## src/rtl/telemetry_rx.sv

```systemverilog
// telemetry_rx: 8N1 serial receiver plus frame parser for the telemetry link.
// Frame: 0xAA 0x55 {hi,lo} x3, where hi = {4'h0, v[11:8]} and lo = v[7:0].
// The three 12-bit values are published together with a one-cycle pkt_vld.
// frm_err pulses on a bad stop bit or on a payload high byte with a nonzero upper nibble.
module telemetry_rx #(
    parameter int BAUD_DIV = 2604
) (
    input  logic        clk,
    input  logic        rst_n,
    input  logic        RX,
    output logic [11:0] batt_v,
    output logic [11:0] avg_curr,
    output logic [11:0] avg_torque,
    output logic        pkt_vld,
    output logic        frm_err
);

    localparam int              CNT_W    = $clog2(BAUD_DIV + 1);
    localparam logic [CNT_W-1:0] CNT_FULL = CNT_W'(BAUD_DIV);
    localparam logic [CNT_W-1:0] CNT_HALF = CNT_W'(BAUD_DIV / 2);
    localparam logic [CNT_W-1:0] CNT_ONE  = CNT_W'(1);

    typedef enum logic [2:0] {
        RX_IDLE,
        RX_START,
        RX_DATA,
        RX_STOP,
        RX_WAIT_HI
    } rx_state_t;

    typedef enum logic [1:0] {
        P_HUNT_AA,
        P_HUNT_55,
        P_PAY
    } p_state_t;

    // ------------------------------------------------------------------
    // RX synchroniser
    // ------------------------------------------------------------------
    logic rx_meta_q;
    logic rx_s_q;

    // Two-flop synchroniser; both stages idle high so reset never looks like a start bit.
    always_ff @(posedge clk) begin
        if (!rst_n) begin
            rx_meta_q <= 1'b1;
            rx_s_q    <= 1'b1;
        end else begin
            rx_meta_q <= RX;
            rx_s_q    <= rx_meta_q;
        end
    end

    // ------------------------------------------------------------------
    // Byte receiver
    // ------------------------------------------------------------------
    rx_state_t        rx_state_q, rx_state_d;
    logic [CNT_W-1:0] cnt_q, cnt_d;
    logic [2:0]       bit_cnt_q, bit_cnt_d;
    logic [7:0]       shift_q, shift_d;
    logic             byte_rdy_q, byte_rdy_d;
    logic             stop_err_d;
    logic             tick;

    // The counter is loaded with N and the sample is taken on the cycle it reads 1,
    // so a load of N places the sample exactly N cycles after the load decision.
    assign tick = (cnt_q <= CNT_ONE);

    // Receiver state, bit timer, shift register and byte strobe.
    always_ff @(posedge clk) begin
        if (!rst_n) begin
            rx_state_q <= RX_IDLE;
            cnt_q      <= '0;
            bit_cnt_q  <= '0;
            shift_q    <= '0;
            byte_rdy_q <= 1'b0;
        end else begin
            rx_state_q <= rx_state_d;
            cnt_q      <= cnt_d;
            bit_cnt_q  <= bit_cnt_d;
            shift_q    <= shift_d;
            byte_rdy_q <= byte_rdy_d;
        end
    end

    // Receiver next-state: mid-bit sampling, LSB first, stop-bit validation.
    always_comb begin
        rx_state_d = rx_state_q;
        cnt_d      = cnt_q;
        bit_cnt_d  = bit_cnt_q;
        shift_d    = shift_q;
        byte_rdy_d = 1'b0;
        stop_err_d = 1'b0;
        case (rx_state_q)
            RX_IDLE: begin
                if (!rx_s_q) begin
                    rx_state_d = RX_START;
                    cnt_d      = CNT_HALF;
                end
            end
            RX_START: begin
                if (tick) begin
                    if (rx_s_q) begin
                        // Line went back high before mid-bit: treat as a glitch.
                        rx_state_d = RX_IDLE;
                    end else begin
                        rx_state_d = RX_DATA;
                        cnt_d      = CNT_FULL;
                        bit_cnt_d  = '0;
                    end
                end else begin
                    cnt_d = cnt_q - CNT_ONE;
                end
            end
            RX_DATA: begin
                if (tick) begin
                    shift_d   = {rx_s_q, shift_q[7:1]};
                    cnt_d     = CNT_FULL;
                    bit_cnt_d = bit_cnt_q + 3'd1;
                    if (bit_cnt_q == 3'd7) begin
                        rx_state_d = RX_STOP;
                    end
                end else begin
                    cnt_d = cnt_q - CNT_ONE;
                end
            end
            RX_STOP: begin
                if (tick) begin
                    if (rx_s_q) begin
                        byte_rdy_d = 1'b1;
                        rx_state_d = RX_IDLE;
                    end else begin
                        // Break or misaligned stream: wait for the line to recover.
                        stop_err_d = 1'b1;
                        rx_state_d = RX_WAIT_HI;
                    end
                end else begin
                    cnt_d = cnt_q - CNT_ONE;
                end
            end
            RX_WAIT_HI: begin
                if (rx_s_q) begin
                    rx_state_d = RX_IDLE;
                end
            end
            default: begin
                rx_state_d = RX_IDLE;
            end
        endcase
    end

    // ------------------------------------------------------------------
    // Frame parser
    // ------------------------------------------------------------------
    p_state_t   p_state_q, p_state_d;
    logic [2:0] idx_q, idx_d;
    logic       pkt_vld_d;
    logic       nib_err_d;
    logic       pay_wr;
    logic [7:0] rx_byte;

    // shift_q only changes in DATA, so it still holds the finished byte while byte_rdy_q is high.
    assign rx_byte = shift_q;
    assign pay_wr  = byte_rdy_q && (p_state_q == P_PAY);

    // Parser state and payload index.
    always_ff @(posedge clk) begin
        if (!rst_n) begin
            p_state_q <= P_HUNT_AA;
            idx_q     <= '0;
        end else begin
            p_state_q <= p_state_d;
            idx_q     <= idx_d;
        end
    end

    // Parser next-state: delimiter hunt with 0xAA resync, payload walk, nibble check.
    always_comb begin
        p_state_d = p_state_q;
        idx_d     = idx_q;
        pkt_vld_d = 1'b0;
        nib_err_d = 1'b0;
        if (stop_err_d) begin
            // A framing error invalidates any frame in progress.
            p_state_d = P_HUNT_AA;
            idx_d     = '0;
        end else if (byte_rdy_q) begin
            case (p_state_q)
                P_HUNT_AA: begin
                    if (rx_byte == 8'hAA) begin
                        p_state_d = P_HUNT_55;
                    end
                end
                P_HUNT_55: begin
                    if (rx_byte == 8'h55) begin
                        p_state_d = P_PAY;
                        idx_d     = '0;
                    end else if (rx_byte != 8'hAA) begin
                        p_state_d = P_HUNT_AA;
                    end
                end
                P_PAY: begin
                    if (!idx_q[0] && (rx_byte[7:4] != 4'h0)) begin
                        nib_err_d = 1'b1;
                        p_state_d = P_HUNT_AA;
                        idx_d     = '0;
                    end else if (idx_q == 3'd5) begin
                        pkt_vld_d = 1'b1;
                        p_state_d = P_HUNT_AA;
                        idx_d     = '0;
                    end else begin
                        idx_d = idx_q + 3'd1;
                    end
                end
                default: begin
                    p_state_d = P_HUNT_AA;
                    idx_d     = '0;
                end
            endcase
        end
    end

    // One shadow value per output; high byte lands in [11:8], low byte in [7:0].
    genvar gi;
    generate
        for (gi = 0; gi < 3; gi++) begin : g_shadow
            localparam logic [2:0] HI_IDX = 3'(2 * gi);
            localparam logic [2:0] LO_IDX = 3'(2 * gi + 1);
            logic [11:0] sh_q;
            logic [11:0] sh_d;

            // Merge the incoming payload byte into this value when its slot comes up.
            always_comb begin
                sh_d = sh_q;
                if (pay_wr) begin
                    if (idx_q == HI_IDX) begin
                        sh_d[11:8] = rx_byte[3:0];
                    end else if (idx_q == LO_IDX) begin
                        sh_d[7:0] = rx_byte;
                    end
                end
            end

            // Shadow storage; only copied to the outputs once the whole frame checks out.
            always_ff @(posedge clk) begin
                if (!rst_n) begin
                    sh_q <= '0;
                end else begin
                    sh_q <= sh_d;
                end
            end
        end
    endgenerate

    // ------------------------------------------------------------------
    // Outputs
    // ------------------------------------------------------------------
    logic [11:0] batt_v_q, avg_curr_q, avg_torque_q;
    logic        pkt_vld_q, frm_err_q;

    // Atomic update of all three values plus the registered strobes.
    always_ff @(posedge clk) begin
        if (!rst_n) begin
            batt_v_q     <= '0;
            avg_curr_q   <= '0;
            avg_torque_q <= '0;
            pkt_vld_q    <= 1'b0;
            frm_err_q    <= 1'b0;
        end else begin
            if (pkt_vld_d) begin
                // The last low byte is still in flight, so take the merged next values.
                batt_v_q     <= g_shadow[0].sh_d;
                avg_curr_q   <= g_shadow[1].sh_d;
                avg_torque_q <= g_shadow[2].sh_d;
            end
            pkt_vld_q <= pkt_vld_d;
            frm_err_q <= stop_err_d | nib_err_d;
        end
    end

    assign batt_v     = batt_v_q;
    assign avg_curr   = avg_curr_q;
    assign avg_torque = avg_torque_q;
    assign pkt_vld    = pkt_vld_q;
    assign frm_err    = frm_err_q;

endmodule

```

## config.mk

```make
export PLATFORM = asap7
export DESIGN_NAME = telemetry_rx
export DESIGN_NICKNAME = d
export VERILOG_FILES = /design/src/rtl/telemetry_rx.sv
export SDC_FILE = /design/constraint.sdc
export NUM_CORES = 1
export LEC_CHECK = 0
export ABC_AREA = 0
export BUFFER_PORTS_ARGS = -buffer_cell BUFx2_ASAP7_75t_R
export CAP_MARGIN = 40
export CORE_AREA = 1 1 13.2 13.4
export CORNER = BC
export DETAILED_ROUTE_END_ITERATION = 12
export DIE_AREA = 0 0 14.2 14.4
export GPL_ROUTABILITY_DRIVEN = 0
export PLACE_DENSITY_LB_ADDON = 0.2
export SYNTH_ARGS = -nofsm -noshare
export SYNTH_HDL_FRONTEND = slang
export SYNTH_SLANG_ARGS = --single-unit
```

## constraint.sdc

```tcl
# times in ps, capacitances in fF
create_clock -name clk -period 195 [get_ports clk]
set_clock_uncertainty 15 [all_clocks]
set_input_delay 9.75 -clock clk [delete_from_list [all_inputs] [get_ports clk]]
set_output_delay 9.75 -clock clk [all_outputs]
set_load 1 [all_outputs]
```

==> results of run 1 <==
final cells by class:
cell class / count / area [um2] / area share, %
timing repair inverter: 2 / 0.2187 / 0.2745
timing repair buffer: 120 / 10.50 / 13.17
multi-input combinational: 296 / 31.30 / 39.29
sequential: 100 / 29.19 / 36.63
inverter: 73 / 3.324 / 4.172
clock inverter: 4 / 0.8165 / 1.025
clock buffer: 12 / 1.706 / 2.141
tap: 90 / 2.624 / 3.294
Yosys cell counts (10+ instances only):
cell type	n
OAI21x1	13
AND2x2	15
AO32x2	15
NAND2x1	41
AND4x1	10
OR2x2	10
OR3x1	17
OA211x2	24
AO32x1	10
INVx1	72
AND3x1	47
AO21x1	29
OA21x2	18
BUFx2	25
DFFHQNx1	100
power by group through the flow:
| stage | clock network [mW] | logic [mW] | registers, mW |
|---|---|---|---|
| after floorplan | 0 | 0.124 | 0.815 |
| after global placement | 0 | 0.165 | 0.812 |
| after detailed placement | 0 | 0.165 | 0.812 |
| after CTS | 0.532 | 0.181 | 0.780 |
| after global routing | 0.554 | 0.189 | 0.781 |
| final | 0.524 | 0.182 | 0.780 |
critical path: stages (launching register included):
cell and delay [ps]:
DFFHQNx1 46, BUFx3 19, OR5x1 41, BUFx6f 22
OR3x1 26, AO32x2 25
layer usage:
metal	GRT usage, %	vias up
M1	-	1938
M3	15.48	213
M6	0	0
M5	2.303	0
M7	0	-
M4	2.355	41
M2	18.40	2600
path summary, 6_finish.rpt:
path	endpoint	cells after the start
setup / recovery	avg_curr[7]	5
hold / removal	rx_meta_q	6
setup reg to reg	avg_curr[7]	5
hold reg to reg	avg_torque[9]	1
per-stage QoR:
stage	area (um2)	utilization [%]	setup WS, ps	hold slack, ps	setup TNS (ps)
5_1_grt	79.68	53.98	-9.136	5.162	-309.8
3_3_place_gp	74.56	50.51	-14.23	12.59	-412.8
6_report	79.68	53.98	-8.063	5.689	-103.6
4_1_cts	79.26	53.69	-3.586	4.661	-62.09
3_5_place_dp	74.56	50.51	-15.86	12.28	-505.4
2_1_floorplan	65.62	-	-23.76	-0.6986	-703.5
logic make-up (layout without fill, tap and decap cells):
| family | after synthesis | after routing | share of synthesized area, % |
|---|---|---|---|
| compound gates | 129 | 129 | 22.48 |
| xor+xnor | 3 | 3 | 0.7351 |
| buf+inv | 103 | 211 | 8.955 |
| flops | 100 | 100 | 44.55 |
| simple gates | 164 | 164 | 23.28 |
timing repair:
| item | CTS | global route |
|---|---|---|
| hold buffers | 8 | 0 |
| pin swaps | 9 | 22 |
| setup endpoints to repair | 60 | 68 |
| setup buffers | 5 | 1 |
| cloned | 3 | 0 |
| hold endpoints to repair | 14 | 0 |
| resized for setup | 22 | 13 |
sequential cells by signal, summed over array words and instances (netlist names):
name	flops
p_state_q	2
batt_v	12
bit_cnt_q	3
rx_s_q	1
avg_torque	12
frm_err	1
g_shadow.sh_q	28
idx_q	3
cnt_q	12
rx_meta_q	1
pkt_vld	1
rx_state_q	3
avg_curr	12
byte_rdy_q	1
rx_byte	8
layout by cell type (no fill, tap or decap), types with 3 or more instances in the layout:
cell type / count
INVx1: 69
OR5x1: 3
AO32x2: 15
OR2x2: 9
BUFx6f: 11
OR3x1: 17
OA21x2: 18
NOR2x1: 9
AND5x1: 3
AND4x1: 8
OAI22x1: 7
AO21x2: 3
AO21x1: 26
OR4x1: 5
AO32x1: 10
AND2x2: 13
AND3x2: 3
AOI21x1: 8
DFFHQNx1: 98
AND3x1: 43
NAND2x1: 37
OAI21x1: 13
BUFx2: 48
BUFx4: 9
BUFx3: 59
OA211x2: 24
NAND2x2: 4
==> out/metrics.csv, run 1 <==
metric;value;unit
clock tree from TritonCTS;built;
Worst Setup Start Kind;flop;
pin count of the biggest net entering global routing;36;
H-tree depth;3;
yosys warns;1;
Reg2Reg Setup Slack;-8;ps
critical path class;flop to flop;
Worst Tran Pin Value;61.40;ps
Routed WL;1.286;mm
Min-Delay Startpoint;RX;
M3 wire length;636;um
sequential power share;52.5;%
# placed instances;664;
M2 wire length;526;um
Crit. End Element;flop;
Synth Instances;499;
LEAKAGE;57.52;nW
most used flip-flop cell after synthesis;DFFHQNx1;
fmax;4.925;GHz
worst-path maximum fanout;19;
worst vdd ir;0.005189;V
Rows;45;
fin. max-slew vios;0;
final worst-path cycle share;104.1;%
drt pass-1 iters;4;
worst flop-to-flop path startpoint;byte_rdy_q;
Die ar.;204.5;um2
Mapped Area;65.45;um2
post-route antenna net violation count;0;
failing checks;setup timing;
Initial Util;44.34;%
P_sw;0.3771;mW
final non-filler cell total;697;
syn avg cell area;0.1312;um2
number of buffer cells added on primary ports;40;
HPWL after detailed placement;903.9;um
share of cells above drive strength 1;40.69;%
Root Buffer;BUFx4;
#FFs+latches synth;100;
final worst slack;-8.063;ps
Highest Signal Layer;M5;
Synth top area share;44.55;%
vias after detailed routing;4792;
CP Data Arrival Time;238;ps
Final Hold Viols;0;
syn nets;502;
clock power share;35.3;%
filler instances;804;
CTS Buffer Depth;2;
first-pass GRT wire length;2.085;mm
DR DRC count;0;
worst setup path startpoint;byte_rdy_q;
status;finished, violations left;
Sink Count;100;
I/O pins;41;
worst relative slew slack;80.81;%
DIE WIDTH;14.20;um
wire per inst;1.845;um
worst skew pair latency;50;ps
Total GRT Usage;7.898;%
number of global-route vias before repair;4467;
sequential area share after synthesis;44.55;%
Nets;605;
Via density;6.875;
post-synth top area cell;DFFHQNx1;
CTS Buf Count;9;
RSZ-0062 raised after global routing;true;
die height;14.40;um
DR iter-0 viols;121;
Sw Share;25.38;%
Min-Delay Path Class;input port to flop;
worst endpoint required time;230;ps
max_cap viols;0;
internal power;1.109;mW
asr flop ratio synth;0;%
Final Critical Period;203.1;ps
synth unique cells;34;
Setup violations, final;36;
Area Overhead vs Synth;21.74;%
routed wl M4;92;um
cell area power density;18650;mW/mm2
Logic pwr share;12.2;%
clock-pin slew on the worst setup and hold paths;23;ps
total power;1.486;mW
n_diodes;0;
synth top area cells;DFFHQNx1, AND3x1, NAND2x1;
Core ar.;147.6;um2
Congestion Overflow GR;0;
Note: power is estimated with default switching activity, not from simulation.
==> inputs of run 2 (changes only) <==
--- a/config.mk
+++ b/config.mk
@@ -13,7 +13,7 @@
 export DETAILED_ROUTE_END_ITERATION = 12
 export DIE_AREA = 0 0 14.2 14.4
 export GPL_ROUTABILITY_DRIVEN = 0
-export PLACE_DENSITY_LB_ADDON = 0.2
+export PLACE_DENSITY = 0.66
 export SYNTH_ARGS = -nofsm -noshare
 export SYNTH_HDL_FRONTEND = slang
 export SYNTH_SLANG_ARGS = --single-unit
==> out/metrics.csv, run 2 (synthesized netlist as in run 1, its figures left out) <==
metric;value;unit;change
Final Hold Slack;1.803;ps;was 5.689 ps
HPWL after detailed placement;901.1;um;was 903.9 um
failing checks;setup timing;;unchanged
Top reg by flops;g_shadow.sh_q;;unchanged
Routed WL;1.326;mm;was 1.286 mm
Core Util, Final;54.48;%;was 53.98%
CTS Buffer Depth;2;;unchanged
Sink Count;100;;unchanged
Via density;6.906;;was 6.875
wire per inst;1.894;um;was 1.845 um
Final Hold Viols;0;;unchanged
hold path cells;5;;was 6
end of the worst hold path;cnt_q[4];;was rx_meta_q
max FFs per register;28;;unchanged
CP Data Arrival Time;235;ps;was 238 ps
clock power share;33.8;%;was 35.3%
H-tree depth;3;;unchanged
CTS Buf Count;9;;unchanged
Worst path max stage delay;42;ps;was 46 ps
cell area power density;18590;mW/mm2;was 18,650 mW/mm2
Worst Tran Pin Value;66.96;ps;was 61.40 ps
Die ar.;204.5;um2;unchanged
P_sw;0.3641;mW;was 0.3771 mW
number of buffer cells added on primary ports;40;;unchanged
worst relative slew slack;79.08;%;was 80.81%
total power;1.495;mW;was 1.486 mW
DIE WIDTH;14.20;um;unchanged
Min-Delay Startpoint;rst_n;;was RX
M3 wire length;656;um;was 636 um
worst endpoint required time;229;ps;was 230 ps
LEAKAGE;58.27;nW;was 57.52 nW
worst-path maximum fanout;4;;was 19
Reg2Reg Depth;7;;was 5
critical path class;flop to flop;;unchanged
CP Buf/Inv Count;2;;unchanged
RSZ-0062 raised after global routing;true;;unchanged
fmax;4.972;GHz;was 4.925 GHz
Sw Share;24.36;%;was 25.38%
CP delay by family, top;simple AND/OR/NAND/NOR gates;;unchanged
Setup violations, final;45;;was 36
clock-pin slew on the worst setup and hold paths;21;ps;was 23 ps
Place WS;-16.77;ps;was -15.86 ps
clock tree from TritonCTS;built;;unchanged
DR iter-0 viols;116;;was 121
Rows;45;;unchanged
crit-path cells;AND4x1, BUFx6f, BUFx6f, AND3x4, XNOR2x2, AO21x1, OA211x2;;was BUFx3, OR5x1, BUFx6f, OR3x1, AO32x2
fin. max-slew vios;0;;unchanged
worst vdd ir;0.005157;V;was 0.005189 V
Initial Util;44.34;%;unchanged
drt pass-1 iters;4;;unchanged
worst skew pair latency;49;ps;was 50 ps
M2 wire length;532;um;was 526 um
I/O pins;41;;unchanged
CP max stage cell;DFFHQNx1;;unchanged
max_cap viols;0;;unchanged
Total GRT Usage;8.172;%;was 7.898%
final worst slack;-6.113;ps;was -8.063 ps
share of cells above drive strength 1;41.31;%;was 40.69%
Worst Setup Start Kind;flop;;unchanged
Nets;608;;was 605
Area Overhead vs Synth;22.88;%;was 21.74%
worst flop-to-flop path startpoint;cnt_q[3];;was byte_rdy_q
commonest non-fill, non-tap cell in the layout;DFFHQNx1;;unchanged
Final Critical Period;201.1;ps;was 203.1 ps
Congestion Overflow GR;0;;unchanged
pin count of the biggest net entering global routing;45;;was 36
final worst-path cycle share;103.1;%;was 104.1%
status;finished, violations left;;unchanged
# placed instances;662;;was 664
DR DRC count;0;;unchanged
Reg2Reg Setup Slack;-6;ps;was -8 ps
vias after detailed routing;4834;;was 4,792
final non-filler cell total;700;;was 697
first-pass GRT wire length;2.152;mm;was 2.085 mm
post-route antenna net violation count;0;;unchanged
Crit. End Element;flop;;unchanged
routed wl M4;93;um;was 92 um
internal power;1.131;mW;was 1.109 mW
FF-to-FF End;cnt_q[8];;was avg_curr[7]
Logic pwr share;14.0;%;was 12.2%
sequential power share;52.2;%;was 52.5%
most frequent cells in the layout;DFFHQNx1, INVx1, BUFx3;;unchanged
number of global-route vias before repair;4617;;was 4,467
die height;14.40;um;unchanged
Root Buffer;BUFx4;;unchanged
most used cell, CP;BUFx6f;;
Min-Delay Path Class;input port to flop;;unchanged
Core ar.;147.6;um2;unchanged
n_diodes;0;;unchanged
==> run 2: tightest hold or removal path: stages <==
cell	delay, ps
BUFx2	10
BUFx2	12
BUFx2	14
INVx1	17
AOI221x1	14
==> run 2: power by group through the flow <==
stage / registers [mW] / logic [mW] / clock network, mW
finish: 0.780 / 0.210 / 0.505
global route: 0.780 / 0.217 / 0.528
CTS: 0.780 / 0.205 / 0.509
detailed placement: 0.812 / 0.169 / 0
global placement: 0.812 / 0.168 / 0
floorplan: 0.815 / 0.124 / 0
==> run 2: worst max-delay path by stage <==
| stage | start | to | slack, ps | cells past startpoint |
|---|---|---|---|---|
| finish | cnt_q[3] | cnt_q[8] | -6 | 7 |
| detailed placement | cnt_q[10] | cnt_q[5] | -17 | 5 |
| CTS | cnt_q[3] | cnt_q[1] | -5 | 6 |
| floorplan | cnt_q[7] | avg_curr[4] | -24 | 8 |
| global route | cnt_q[4] | cnt_q[8] | -11 | 7 |
| global placement | idx_q[0] | g_shadow[0].sh_q[10] | -15 | 5 |
==> run 2: per-stage QoR <==
stage | cell area, um2 | setup TNS [ps]
after global placement | 74.62 | -515.3
after CTS | 79.85 | -74.73
after floorplan | 65.62 | -703.5
final | 80.42 | -93.13
after detailed placement | 74.62 | -666.4
after global routing | 80.42 | -355.9
==> run 2: what timing repair did <==
action | 4_1_cts | 5_1_grt
hold endpoints to repair | 32 | 0
resized for setup | 30 | 12
setup buffers | 8 | 1
setup endpoints to repair | 61 | 70
hold buffers | 7 | 0
pin swaps | 14 | 16
gates cloned | 6 | 0
==> run 2: area by class of cell <==
class,instances,area (um2)
fillers,775,67.20
flip-flops and latches,100,29.19
well taps,90,2.624
multi-input cells,297,32.09
clock buffers,15,1.881
clock inverters,1,0.1166
repair buffers,121,10.89
repair inverters,3,0.3062
inverters,73,3.324
==> run 2: routing by layer <==
metal  GRT usage, %  vias up  part of all wire [%]
M5            3.184        0                   3.2
M4            1.998       47                   7.0
M6                0        0                     0
M1                -     1947                     -
M2            18.85     2598                    40
M7                0        -                     0
M3            15.91      242                    49
==> inputs of run 3 (changes only) <==
--- a/config.mk
+++ b/config.mk
@@ -14,6 +14,7 @@
 export DIE_AREA = 0 0 14.2 14.4
 export GPL_ROUTABILITY_DRIVEN = 0
 export PLACE_DENSITY = 0.66
+export SKIP_CTS_REPAIR_TIMING = 1
 export SYNTH_ARGS = -nofsm -noshare
 export SYNTH_HDL_FRONTEND = slang
 export SYNTH_SLANG_ARGS = --single-unit
==> out/metrics.csv, run 3 (synthesized netlist as in run 1, its figures left out) <==
metric;value;unit;change
final worst-path cycle share;103.3;%;was 103.1%
Rows;45;;unchanged
Area Overhead vs Synth;22.14;%;was 22.88%
clock-pin slew on the worst setup and hold paths;22;ps;was 21 ps
max FFs per register;28;;unchanged
number of global-route vias before repair;4442;;was 4,617
pin count of the biggest net entering global routing;45;;unchanged
Final Critical Period;201.4;ps;was 201.1 ps
M2 wire length;534;um;was 532 um
cell area power density;18660;mW/mm2;was 18,590 mW/mm2
post-route antenna net violation count;0;;unchanged
Nets;604;;was 608
critical path class;flop to flop;;unchanged
die height;14.40;um;unchanged
DIE WIDTH;14.20;um;unchanged
drt pass-1 iters;4;;unchanged
max_cap viols;0;;unchanged
worst skew pair latency;50;ps;was 49 ps
wire per inst;1.862;um;was 1.894 um
Min-Delay Path Class;input port to flop;;unchanged
end of the worst hold path;cnt_q[4];;unchanged
n_diodes;0;;unchanged
RSZ-0062 raised after global routing;true;;unchanged
internal power;1.128;mW;was 1.131 mW
Crit. End Element;flop;;unchanged
CP Data Arrival Time;236;ps;was 235 ps
Final Hold Viols;0;;unchanged
DR DRC count;0;;unchanged
Core ar.;147.6;um2;unchanged
CTS Buffer Depth;2;;unchanged
Initial Util;44.34;%;unchanged
fin. max-slew vios;0;;unchanged
first-pass GRT wire length;2.040;mm;was 2.152 mm
worst flop-to-flop path startpoint;cnt_q[3];;unchanged
setup TNS;-157.3;ps;was -93.13 ps
number of buffer cells added on primary ports;40;;unchanged
Congestion Overflow GR;0;;unchanged
DR iter-0 viols;139;;was 116
hold path cells;5;;unchanged
clock power share;33.8;%;about the same
FF-to-FF End;cnt_q[8];;unchanged
worst endpoint required time;229;ps;about the same
failing checks;setup timing;;unchanged
HPWL after detailed placement;901.1;um;unchanged
Routed WL;1.296;mm;was 1.326 mm
worst relative slew slack;80.61;%;was 79.08%
Reg2Reg Setup Slack;-6;ps;about the same
vias after detailed routing;4756;;was 4,834
Reg2Reg Depth;7;;unchanged
Worst Setup Start Kind;flop;;unchanged
worst vdd ir;0.005112;V;was 0.005157 V
H-tree depth;3;;unchanged
I/O pins;41;;unchanged
LEAKAGE;57.43;nW;was 58.27 nW
Logic pwr share;13.8;%;was 14.0%
fmax;4.966;GHz;was 4.972 GHz
Top reg by flops;g_shadow.sh_q;;unchanged
CTS Buf Count;9;;unchanged
clock tree from TritonCTS;built;;unchanged
sequential power share;52.3;%;was 52.2%
M3 wire length;637;um;was 656 um
Final Hold Slack;1.289;ps;was 1.803 ps
worst-path maximum fanout;5;;was 4
P_sw;0.3632;mW;was 0.3641 mW
routed wl M4;81;um;was 93 um
Worst Tran Pin Value;62.06;ps;was 66.96 ps
Root Buffer;BUFx4;;unchanged
Setup violations, final;49;;was 45
share of cells above drive strength 1;41.09;%;was 41.31%
Die ar.;204.5;um2;unchanged
Sink Count;100;;unchanged
Min-Delay Startpoint;rst_n;;unchanged
status;finished, violations left;;unchanged
commonest non-fill, non-tap cell in the layout;DFFHQNx1;;unchanged
final worst slack;-6.387;ps;was -6.113 ps
most frequent cells in the layout;DFFHQNx1, INVx1, BUFx3;;unchanged
Total GRT Usage;7.707;%;was 8.172%
Via density;6.833;;was 6.906
Sw Share;24.35;%;was 24.36%
## run 3: cell types whose count changed in the layout (fill, tap and decap cells not counted), sizes merged
cell  delta
BUF      -3
INV      -1
## run 3: area by class of cell
type | count | area, um2
Multi-Input combinational cell | 297 | 32.02
Tap cell | 90 | 2.624
Clock inverter | 1 | 0.1166
Clock buffer | 15 | 1.881
Timing Repair Buffer | 118 | 10.54
Sequential cell | 100 | 29.19
Timing Repair inverter | 2 | 0.2187
Fill cell | 780 | 67.68
Inverter | 73 | 3.353
## run 3: metal layers
layer | GRT usage, % | share of wire (%) | vias to the layer above
M1 | - | - | 1939
M2 | 18.10 | 41 | 2556
M3 | 14.62 | 49 | 214
M4 | 1.880 | 6.3 | 47
M5 | 3.164 | 3.2 | 0
M6 | 0 | 0 | 0
M7 | 0 | 0 | -
## run 3: metrics by stage
stage          utilization [%]  power (mW)  instance area, um2  cells  setup slack [ps]
2_1_floorplan                -      0.9390               65.62    499            -23.76
4_1_cts                  51.90       1.460               76.62    678            -16.13
3_3_place_gp             50.55      0.9796               74.62    662            -14.61
5_1_grt                  54.15       1.524               79.94    696            -11.02
3_5_place_dp             50.55      0.9816               74.62    662            -16.77
6_report                 54.15       1.492               79.94    696            -6.387
## run 3: worst max path at each step
stage	from	cells after the start	end	slack (ps)
final	cnt_q[3]	7	cnt_q[8]	-6
after global routing	cnt_q[4]	7	cnt_q[8]	-11
after CTS	idx_q[0]	5	g_shadow[0].sh_q[11]	-16
after detailed placement	cnt_q[10]	5	cnt_q[5]	-17
after global placement	idx_q[0]	5	g_shadow[0].sh_q[10]	-15
after floorplan	cnt_q[7]	8	avg_curr[4]	-24
## run 3: worst max-delay path, cell delays in order, from the launching register on
cell      delay [ps]
DFFHQNx1          42
AND4x1            29
BUFx6f            17
BUFx6f            14
AND3x4            20
XNOR2x2           25
AO21x1            13
OA211x2           24
## run 3: power by group through the flow
stage               Sequential [mW]  Combinational, mW  Clock [mW]
finish                        0.780              0.206       0.505
global route                  0.780              0.214       0.530
CTS                           0.781              0.170       0.509
detailed placement            0.812              0.169           0
global placement              0.812              0.168           0
floorplan                     0.815              0.124           0
